--- src/rtl/redux_ctrl.sv ---
// Redux-V 8-bit multi-cycle controller: fetch/decode sequencer, PC, 4x8 register file,
// initiator to an external combinational ALU and master on a single-port memory bus.
module redux_ctrl #(
  parameter logic [7:0] RESET_PC = 8'h00,
  parameter int         DATA_W   = 8
) (
  input  logic              clock,
  input  logic              reset,
  output logic [DATA_W-1:0] alu_A,
  output logic [DATA_W-1:0] alu_B,
  output logic [3:0]        alu_Seletor,
  input  logic [DATA_W-1:0] alu_S,
  input  logic              alu_ZERO,
  output logic [DATA_W-1:0] mem_addr,
  output logic              mem_re,
  output logic              mem_we,
  output logic [DATA_W-1:0] mem_wdata,
  input  logic [DATA_W-1:0] mem_rdata,
  input  logic              mem_ready,
  output logic [DATA_W-1:0] pc,
  output logic              halted,
  input  logic [1:0]        dbg_sel,
  output logic [DATA_W-1:0] dbg_data
);

  typedef enum logic [2:0] {
    FETCH,
    DECODE,
    EXEC,
    MEMRD,
    MEMWR,
    LIRD,
    HALT
  } state_t;

  localparam logic [3:0]        OP_LD   = 4'd10;
  localparam logic [3:0]        OP_ST   = 4'd11;
  localparam logic [3:0]        OP_BRZR = 4'd12;
  localparam logic [3:0]        OP_JI   = 4'd13;
  localparam logic [3:0]        OP_LI   = 4'd14;
  localparam logic [DATA_W-1:0] ONE     = 1;

  state_t            state;
  state_t            stateNext;
  logic [DATA_W-1:0] pcReg;
  logic [DATA_W-1:0] pcNext;
  logic [DATA_W-1:0] ir;
  logic [DATA_W-1:0] irNext;
  logic [DATA_W-1:0] rf [4];
  logic              regWe;
  logic [DATA_W-1:0] regWdata;

  logic [3:0]        op;
  logic [1:0]        ra;
  logic [1:0]        rb;
  logic [DATA_W-1:0] rfA;
  logic [DATA_W-1:0] rfB;
  logic [DATA_W-1:0] immExt;

  assign op       = ir[7:4];
  assign ra       = ir[3:2];
  assign rb       = ir[1:0];
  assign rfA      = rf[ra];
  assign rfB      = rf[rb];
  assign immExt   = {{(DATA_W-4){ir[3]}}, ir[3:0]};
  assign pc       = pcReg;
  assign halted   = (state == HALT);
  assign dbg_data = rf[dbg_sel];

  always_ff @(posedge clock) begin
    if (reset) begin
      state <= FETCH;
      pcReg <= RESET_PC;
      ir    <= '0;
      for (int i = 0; i < 4; i++) rf[i] <= '0;
    end else begin
      state <= stateNext;
      pcReg <= pcNext;
      ir    <= irNext;
      if (regWe) rf[ra] <= regWdata;
    end
  end

  // Bus and ALU drive depend only on state and registers, never on the returned
  // ALU result or mem_ready, so the external combinational ALU closes no loop.
  always_comb begin
    alu_A       = '0;
    alu_B       = '0;
    alu_Seletor = '0;
    mem_addr    = '0;
    mem_re      = 1'b0;
    mem_we      = 1'b0;
    mem_wdata   = '0;
    if (!reset) begin
      case (state)
        FETCH: begin
          mem_re   = 1'b1;
          mem_addr = pcReg;
        end
        EXEC: begin
          if (op == OP_BRZR) begin
            alu_A       = rfA;
            alu_B       = rfA;
            alu_Seletor = 4'd2;
          end else begin
            alu_A       = rfA;
            alu_B       = rfB;
            alu_Seletor = op;
          end
        end
        MEMRD: begin
          mem_re   = 1'b1;
          mem_addr = rfB;
        end
        MEMWR: begin
          mem_we    = 1'b1;
          mem_addr  = rfB;
          mem_wdata = rfA;
        end
        LIRD: begin
          mem_re   = 1'b1;
          mem_addr = pcReg;
        end
        default: ;
      endcase
    end
  end

  // Sequencing and write-back; every memory state stalls until mem_ready.
  always_comb begin
    stateNext = state;
    pcNext    = pcReg;
    irNext    = ir;
    regWe     = 1'b0;
    regWdata  = '0;
    case (state)
      FETCH: begin
        if (mem_ready) begin
          irNext    = mem_rdata;
          pcNext    = pcReg + ONE;
          stateNext = DECODE;
        end
      end
      DECODE: begin
        case (op)
          OP_LD:   stateNext = MEMRD;
          OP_ST:   stateNext = MEMWR;
          OP_BRZR: stateNext = EXEC;
          OP_JI: begin
            // PC already points past the instruction; offset is from its own address.
            pcNext    = pcReg - ONE + immExt;
            stateNext = FETCH;
          end
          OP_LI:   stateNext = LIRD;
          4'd15:   stateNext = HALT;
          default: stateNext = EXEC;
        endcase
      end
      EXEC: begin
        if (op == OP_BRZR) begin
          if (alu_ZERO) pcNext = rfB;
        end else begin
          regWe    = 1'b1;
          regWdata = alu_S;
        end
        stateNext = FETCH;
      end
      MEMRD: begin
        if (mem_ready) begin
          regWe     = 1'b1;
          regWdata  = mem_rdata;
          stateNext = FETCH;
        end
      end
      MEMWR: begin
        if (mem_ready) stateNext = FETCH;
      end
      LIRD: begin
        if (mem_ready) begin
          regWe     = 1'b1;
          regWdata  = mem_rdata;
          pcNext    = pcReg + ONE;
          stateNext = FETCH;
        end
      end
      HALT: stateNext = HALT;
      default: stateNext = FETCH;
    endcase
  end

endmodule

--- config.mk ---
export PLATFORM = asap7
export DESIGN_NAME = redux_ctrl
export DESIGN_NICKNAME = d
export VERILOG_FILES = /design/src/rtl/redux_ctrl.sv
export SDC_FILE = /design/constraint.sdc
export NUM_CORES = 1
export LEC_CHECK = 0
export ABC_AREA = 1
export ABC_CLOCK_PERIOD_IN_PS = 410
export BUFFER_PORTS_ARGS = -buffer_cell BUFx3_ASAP7_75t_R
export CAP_MARGIN = 20
export CELL_PAD_IN_SITES_DETAIL_PLACEMENT = 0
export CELL_PAD_IN_SITES_GLOBAL_PLACEMENT = 2
export CORE_MARGIN = 2
export CORE_UTILIZATION = 36
export CORNER = TC
export CTS_CLUSTER_SIZE = 8
export DETAILED_ROUTE_END_ITERATION = 8
export GPL_TIMING_DRIVEN = 0
export PLACE_DENSITY = 0.92
export REMOVE_ABC_BUFFERS = 1
export SETUP_SLACK_MARGIN = 10.0
export SYNTH_ARGS = -nofsm -noshare
export SYNTH_HDL_FRONTEND = slang
export SYNTH_SLANG_ARGS = --single-unit
--- constraint.sdc ---
# times in ps, capacitances in fF
create_clock -name clock -period 410 [get_ports clock]
set_clock_uncertainty 5 [all_clocks]
set_input_delay 61.5 -clock clock [delete_from_list [all_inputs] [get_ports clock]]
set_output_delay 61.5 -clock clock [all_outputs]
set_load 2 [all_outputs]
==> impl_metrics.ini, run 1 <==
[synthesis]
synth_most_common_cell = AO21x1
netlist_instances = 590
synth_simple_gate_area_share_pct = 28.5
synth_area_leaders = DFFHQNx1 (25%), AO21x1 (14%), NAND2x1 (10%), OAI21x1 (7.8%), NOR2x1 (7.6%)
synth_compound_area_share_pct = 35.7
yosys-top-cells-count = AO21x1 (104), NAND2x1 (77), INVx1 (66)
synth_fa_ha_area_share_pct = 0.312
synthXorXnorAreaFrac_pct = 1.96
netlist.area_leader.share_pct = 24.5
synth_comb_area_leader = compound AO/OA/AOI/OAI gates
synth.ff_latch_count = 55
synth-async-reset-ratio_pct = 0
synth-main-ff-cell = DFFHQNx1
yosysSeqAreaShare_pct = 24.5
synth_cell_types = 34
synth.cell_area_um2 = 65.4
avgSynthCellArea_um2 = 0.111
yosysWarnings = 1
yosysTopAreaCell = DFFHQNx1

[power_and_ir_drop]
p_leak_nw = 70.4
p_per_area_mw_per_mm2 = 7520
power.share.switching_pct = 40.7
total_power_uw = 563
ir_drop_uv = 2460
p_sw_uw = 229
internal-power_uw = 334
clkPwrFrac_pct = 18.7
seq_power_share_pct = 34.5
combinationalPowerShare_pct = 46.8

[clock_network]
cts_buffer_depth = 2
ctsHtreeMaxLevel = 2
cts_tree = built
clk_latency_ps = 62
cts.sinks = 55
clkTransAtPathRegs_ps = 32
cts_buffers = 5
cts-root-buf = BUFx4
cts_hold_buf = 0

[place]
pre_cts_ws_ps = -40.9
place.gp.congestion = 0.571
placedInstanceArea_um2 = 72.3
port-buffer-count = 76
post-place-cells = 734
hpwl_mm = 1.36

[timing]
period_share_pct = 95.4
timing.final.ws_setup_ps = 19.0
slew_viol_final = 0
clock.fmax_mhz = 2560
rsz0062_at_grt = yes
hold_viol = 0
setup_viol = 0
slew_headroom_pct = 46.4
setup_tns_ps = 0
tightest_slew_ps = 172
finalCriticalPeriod_ps = 391

[hold_path]
min_to = pc[0]
hold_depth = 2
worstHoldStart = reset
hp-class = in -> reg

[layout]
fillers = 921
diodes = 0
finish.instance_area_um2 = 75.0
drive_above_1_share_pct = 29.4
area_growth_pct = 14.6
stdcell_count = 750
fin_nets = 674

[routing]
drc_errors = 0
routedWlPerCell_um = 2.34
vias = 5323
drt_iter0_markers = 87
avgViaCountPerCell = 7.10
finalWirelength_mm = 1.75
final_antenna_net_count = 0
first_pass_iters = 4

[global_route]
grt_first_pass_wirelength_mm = 2.63
grt_use_m3_pct = 13.7
gr-usage-all-layers_pct = 6.85
m2_usage_pct = 15.9
grt_max_degree = 28
first_global_vias = 4742
gr-max-usage-layer = M2
grt_overflow = 0
grt_util_m4_pct = 1.97

[die]
dieArea_um2 = 306
pin_count = 77
core_area_um2 = 177
die_w_um = 17.5
start_util_pct = 36.9
die_height_um = 17.5
rows = 49

[critical_path]
worst-endpoint-arrival_ps = 324
crit_fanout = 13
rr_endpoint = pc[6]
r2r_slack_ps = 38
crit_path_end_kind = output pin
worstRegToRegCells = 9
crit_type = reg -> out
required_ps = 344
r2r_start = ir[2]
crit_path_start_kind = register

[flow_run]
drv_cap = 0

[run_status]
status = finished, final reports clean
[sequential cells by signal, summed over array words and instances (netlist names), named ones only]
| signal | count |
|---|---|
| rf | 32 |
| state | 3 |
| pc | 8 |
| ir | 8 |
[layout make-up]
type	instances	area [µm²]	share of cell area, %
inverters	72	3.40	4.53
well taps	98	2.86	3.81
clock buffers	6	0.948	1.26
repair buffers	84	7.46	9.96
multi-input cells	433	43.8	58.4
clock inverters	2	0.394	0.525
flip-flops and latches	55	16.1	21.5
[cell families after synthesis]
kind of cell               count (synthesis)
buffers and inverters                    102
xor gates and xnor gates                   8
adders and majority gates                  1
AOI/OAI and AO/OA                        225
DFF                                       55
and+or+nand+nor                          199
[how the worst max path moves through the flow]
stage                   to  startpoint  slack, ps
5_1_grt        mem_addr[6]    state[1]         10
3_3_place_gp   mem_addr[2]    register        -39
6_report       mem_addr[2]    register         19
4_1_cts        mem_addr[6]    state[1]         16
2_1_floorplan  mem_addr[2]    register         33
3_5_place_dp   mem_addr[2]    register        -41
[power by group through the flow]
stage               registers, mW  clock network (mW)  logic (mW)
floorplan                   0.200                   0       0.210
global placement            0.205                   0       0.253
detailed placement          0.205                   0       0.254
CTS                         0.194               0.106       0.263
global route                0.195               0.110       0.276
finish                      0.195               0.105       0.264
[worst max-delay path, cell delays in order, from the launching register on]
cell	delay, ps
DFFHQNx2	85
INVx3	36
AO21x1	27
AOI21x1	11
NOR2x1	25
NOR2x1	15
AO21x1	23
AND2x2	19
BUFx3	20
[metal layers]
layer | vias up | wire length [µm]
M5 | 0 | 41
M4 | 45 | 179
M2 | 2887 | 688
M7 | - | 0
M6 | 0 | 0
M1 | 2078 | -
M3 | 313 | 843
[layout by cell type (no fill, tap or decap), types with 12 or more instances in the layout]
| master | Yosys | final |
|---|---|---|
| BUFx3 | 3 | 82 |
| AND2x2 | 28 | 27 |
| AO21x1 | 104 | 104 |
| DFFHQNx1 | 55 | 51 |
| NAND2x1 | 77 | 77 |
| OA21x2 | 18 | 18 |
| INVx1 | 66 | 58 |
| OAI21x1 | 44 | 44 |
| NOR2x1 | 57 | 55 |
| AOI21x1 | 27 | 27 |
| AND3x1 | 13 | 12 |
[what timing repair did]
item,in CTS,in global routing
setup buffers,7,1
setup endpoints to repair,36,10
pin swaps,0,1
resized for setup,16,2
gates cloned,0,0
[stage by stage]
step	hold slack, ps	util [%]
final	14.0	42.3
after global routing	12.3	42.3
after CTS	12.4	42.2
after detailed placement	50.3	40.8
after global placement	49.7	40.8
after floorplan	47.7	-
No activity file was read; power rests on OpenSTA's default activity.
==> run 2, diff against run 1 <==
--- a/config.mk
+++ b/config.mk
@@ -18,6 +18,7 @@
 export DETAILED_ROUTE_END_ITERATION = 8
 export GPL_TIMING_DRIVEN = 0
 export PLACE_DENSITY = 0.92
+export RECOVER_POWER = 100
 export REMOVE_ABC_BUFFERS = 1
 export SETUP_SLACK_MARGIN = 10.0
 export SYNTH_ARGS = -nofsm -noshare
==> impl_metrics.ini, run 2 (synthesis results as in run 1) <==
[run_status]
status = finished, final reports clean

[global_route]
grt_overflow = 0
grt_max_degree = 28
first_global_vias = 4742
grt_first_pass_wirelength_mm = 2.63
gr-usage-all-layers_pct = 6.85

[routing]
avgViaCountPerCell = 7.14
drt_iter0_markers = 111
routedWlPerCell_um = 2.34
first_pass_iters = 3
finalWirelength_mm = 1.75
drc_errors = 0
final_antenna_net_count = 0
vias = 5356

[timing]
setup_viol = 0
slew_viol_final = 0
tightest_slew_ps = 173
hold_ws_ps = 13.8
finalCriticalPeriod_ps = 395
hold_viol = 0
rsz0062_at_grt = yes
period_share_pct = 96.3
clock.fmax_mhz = 2530
slew_headroom_pct = 46.0

[die]
pin_count = 77
rows = 49
die_w_um = 17.5
dieArea_um2 = 306
die_height_um = 17.5
start_util_pct = 36.9
core_area_um2 = 177

[hold_path]
hp-class = in -> reg

[power_and_ir_drop]
total_power_uw = 559
p_per_area_mw_per_mm2 = 7560
ir_drop_uv = 2470
p_leak_nw = 67.0

[place]
port-buffer-count = 76
hpwl_mm = 1.36
place.gp.congestion = 0.571

[layout]
largest_reg_flops = 32
fillers = 946
drive_above_1_share_pct = 28.5
area_growth_pct = 12.9
mostFrequentLayoutCell = AO21x1
fin_nets = 674
final_cell_mix = AO21x1 (105), NAND2x1 (78), INVx1 (59), NOR2x1 (57), DFFHQNx1 (51)
diodes = 0
largest-register = rf

[clock_network]
cts_buffers = 5
ctsHtreeMaxLevel = 2
clkTransAtPathRegs_ps = 32
cts.sinks = 55
clk_latency_ps = 62
cts_tree = built
cts-root-buf = BUFx4
cts_buffer_depth = 2
cts_hold_buf = 0

[flow_run]
drv_cap = 0

[critical_path]
crit_path_end_kind = output pin
crit_type = reg -> out
required_ps = 344
worst-endpoint-arrival_ps = 328
crit_fanout = 6
crit_path_start_kind = register
## run 2: final timing paths
path / start / end / slack, ps / cells after the start
setup / recovery: state[0] / mem_addr[4] / 15 / 8
hold / removal: reset / pc[0] / 14 / 2
setup reg to reg: state[1] / rf[0][0] / 25 / 8
hold reg to reg: rf[0][4] / rf[0][4] / 50 / 1
## run 2: metal layers
metal / vias to the layer above / global-route usage [%] / wire length (µm)
M1: 2078 / - / -
M2: 2893 / 15.9 / 692
M3: 334 / 13.7 / 840
M4: 51 / 1.97 / 180
M5: 0 / 1.55 / 41
M6: 0 / 0 / 0
M7: - / 0 / 0
## run 2: power by group
group	internal [mW]	leakage [nW]	switching, mW	total, mW
Clock	0.0494	1.53	0.0565	0.106
Sequential	0.174	12.4	0.0208	0.195
Combinational	0.107	53.1	0.151	0.258
## run 2: timing repair
item	4_1_cts	5_1_grt
pin swaps	0	1
setup buffers	7	1
cloned	0	0
endpoints found under the setup margin	36	10
resized for setup	16	2
## run 2: layout make-up
cell class                 count  area, µm²  area share (%)
multi-input combinational    433       43.4            58.8
sequential                    55       16.1            21.8
timing repair buffer          84       6.78            9.18
inverter                      72       3.38            4.58
tap                           98       2.86            3.87
clock buffer                   6      0.948            1.28
clock inverter                 2      0.394           0.533
## run 2: critical path, stage by stage (launching register included)
cell	delay (ps)
DFFHQNx1	58
BUFx2	27
NAND2x1	18
NOR2x1	25
NOR2x1	38
INVx1	32
AO21x1	27
AND2x2	19
BUFx2	22
## run 2: metrics by stage
step	std cells	area (µm²)	util, %	setup WS (ps)	TNS, ps
after floorplan	560	62.8	-	32.5	0
after global placement	734	72.3	40.8	-38.9	-440
after detailed placement	734	72.3	40.8	-40.9	-476
after CTS	749	74.8	42.2	15.5	0
after global routing	750	73.9	41.7	5.38	0
final	750	73.9	41.7	15.3	0
==> run 3, diff against run 2 <==
--- a/config.mk
+++ b/config.mk
@@ -9,17 +9,15 @@
 export ABC_CLOCK_PERIOD_IN_PS = 410
 export BUFFER_PORTS_ARGS = -buffer_cell BUFx3_ASAP7_75t_R
 export CAP_MARGIN = 20
-export CELL_PAD_IN_SITES_DETAIL_PLACEMENT = 0
-export CELL_PAD_IN_SITES_GLOBAL_PLACEMENT = 2
 export CORE_MARGIN = 2
-export CORE_UTILIZATION = 36
+export CORE_UTILIZATION = 40
 export CORNER = TC
 export CTS_CLUSTER_SIZE = 8
 export DETAILED_ROUTE_END_ITERATION = 8
 export GPL_TIMING_DRIVEN = 0
-export PLACE_DENSITY = 0.92
+export HOLD_SLACK_MARGIN = 12.0
+export PLACE_DENSITY = 0.71
 export RECOVER_POWER = 100
-export REMOVE_ABC_BUFFERS = 1
 export SETUP_SLACK_MARGIN = 10.0
 export SYNTH_ARGS = -nofsm -noshare
 export SYNTH_HDL_FRONTEND = slang
==> impl_metrics.ini, run 3 (synthesis results as in run 1) <==
[timing]
finalCriticalPeriod_ps = 392
rsz0062_at_grt = yes
tightest_slew_ps = 90.1
period_share_pct = 95.7
setup_viol = 0
timing.final.ws_setup_ps = 17.5
hold_ws_ps = 20.0
slew_viol_final = 0
hold_viol = 0
clock.fmax_mhz = 2550
setup_tns_ps = 0
slew_headroom_pct = 71.8

[place]
port-buffer-count = 72
post-place-cells = 754
pre_cts_ws_ps = 41.6
hpwl_mm = 1.43
place.gp.congestion = 0.610

[power_and_ir_drop]
combinationalPowerShare_pct = 51.1
clkPwrFrac_pct = 15.2
ir_drop_uv = 2300
p_sw_uw = 226
internal-power_uw = 316
power.share.switching_pct = 41.7
seq_power_share_pct = 33.6
p_per_area_mw_per_mm2 = 7250
p_leak_nw = 68.8

[layout]
stdcell_count = 767
largest_reg_flops = 32
mostFrequentLayoutCell = AO21x1
diodes = 0
regArea_um2 = 16.0
largest-register = rf
fin_nets = 698
fillers = 892
final_cell_mix = AO21x1 (105), NAND2x1 (78), BUFx2 (63), INVx1 (63), NOR2x1 (57)
drive_above_1_share_pct = 29.0
area_growth_pct = 14.4
multiInputGateArea_um2 = 43.3

[die]
die_w_um = 16.8
die_height_um = 16.8
start_util_pct = 41.5
pin_count = 77
core_area_um2 = 158
rows = 46
dieArea_um2 = 282

[critical_path]
crit_path_start_kind = register
critPathSlowestCell = DFFHQNx1
path_cells = BUFx6f > INVx3 > BUFx2 > AO21x1 > AO21x1 > NAND2x1 > NOR2x1 > OA21x2 > BUFx2
crit_fanout = 10
crit_path_end_kind = output pin
crit_type = reg -> out
required_ps = 344
worst-endpoint-arrival_ps = 326
max_stage_delay_ps = 58

[routing]
avgViaCountPerCell = 7.05
dr_wl_m3_um = 828
drc_errors = 0
routedWlPerCell_um = 2.22
final_antenna_net_count = 0
drt_iter0_markers = 151
first_pass_iters = 2
vias = 5411
wl_m2_um = 642
finalWirelength_mm = 1.71
wl_m4_um = 176

[clock_network]
cts_hold_buf = 0
clk_latency_ps = 62
cts-root-buf = BUFx4
ctsHtreeMaxLevel = 2
cts_buffer_depth = 2
clkTransAtPathRegs_ps = 32
cts_buffers = 5
cts.sinks = 55
cts_tree = built

[global_route]
grt_max_degree = 17
grt_overflow = 0
first_global_vias = 5101
grt_first_pass_wirelength_mm = 2.64
gr-usage-all-layers_pct = 7.26

[run_status]
status = finished, final reports clean

[flow_run]
drv_cap = 0

[synthesis]
syn_nets = 613

[hold_path]
hp-class = in -> reg
## run 3: cell count changes in the layout (fill, tap and decap cells not counted), moves of 3 or more
| cell | previous run | this run |
|---|---|---|
| AO22x2 | 8 | 4 |
| DFFHQNx2 | 4 | 0 |
| BUFx2 | 47 | 63 |
| DFFHQNx1 | 51 | 55 |
| BUFx4f | 0 | 3 |
| BUFx3 | 35 | 40 |
| INVx2 | 10 | 6 |
| INVx1 | 59 | 63 |
| AO22x1 | 11 | 15 |
## run 3: cell type report
class	count	area share (%)
Inverter	72	4.44
Buffer	30	3.39
Tap cell	92	3.58
Clock buffer	6	0.837
Multi-Input combinational cell	433	57.9
Timing Repair Buffer	78	8.32
Clock inverter	1	0.156
Sequential cell	55	21.4
## run 3: worst paths after layout
| check | startpoint | end | slack (ps) | depth (start not counted) |
|---|---|---|---|---|
| max | register | alu_B[3] | 18 | 9 |
| min | reset | pc[0] | 20 | 2 |
| max reg2reg | ir[6] | rf[1][5] | 24 | 10 |
| min reg2reg | rf[2][5] | rf[2][5] | 50 | 1 |
## run 3: stage by stage
stage / cell area [µm²] / util, % / power, mW
4_1_cts: 75.6 / 47.9 / 0.545
3_5_place_dp: 74.4 / 47.2 / 0.469
2_1_floorplan: 65.4 / - / 0.424
6_report: 74.9 / 47.5 / 0.543
3_3_place_gp: 74.4 / 47.2 / 0.466
5_1_grt: 74.9 / 47.5 / 0.561
## run 3: worst max-delay path: cells and delay by family, from the launching register on
kind	cells	cell delay, ps
AOI/OAI and AO/OA	3	75
buffers and inverters	4	92
DFF	1	58
and+or+nand+nor	2	34
## run 3: routing by layer
metal | track usage (%) | part of all wire, %
M5 | 1.83 | 3.2
M2 | 15.9 | 38
M4 | 2.25 | 10
M6 | 0 | 0
M3 | 14.9 | 49
M7 | 0.121 | 0.18
## run 3: timing repair
item / in CTS / in global routing
setup buffers: 3 / 3
endpoints found under the setup margin: 19 / 15
pin swaps: 1 / 1
gates resized for setup: 7 / 15
cloned: 0 / 0
## run 3: power by group through the flow
stage,combinational (mW),sequential [mW],clock (mW)
detailed placement,0.279,0.190,0
global route,0.290,0.183,0.0877
CTS,0.281,0.182,0.0823
global placement,0.276,0.189,0
finish,0.277,0.182,0.0827
floorplan,0.236,0.188,0
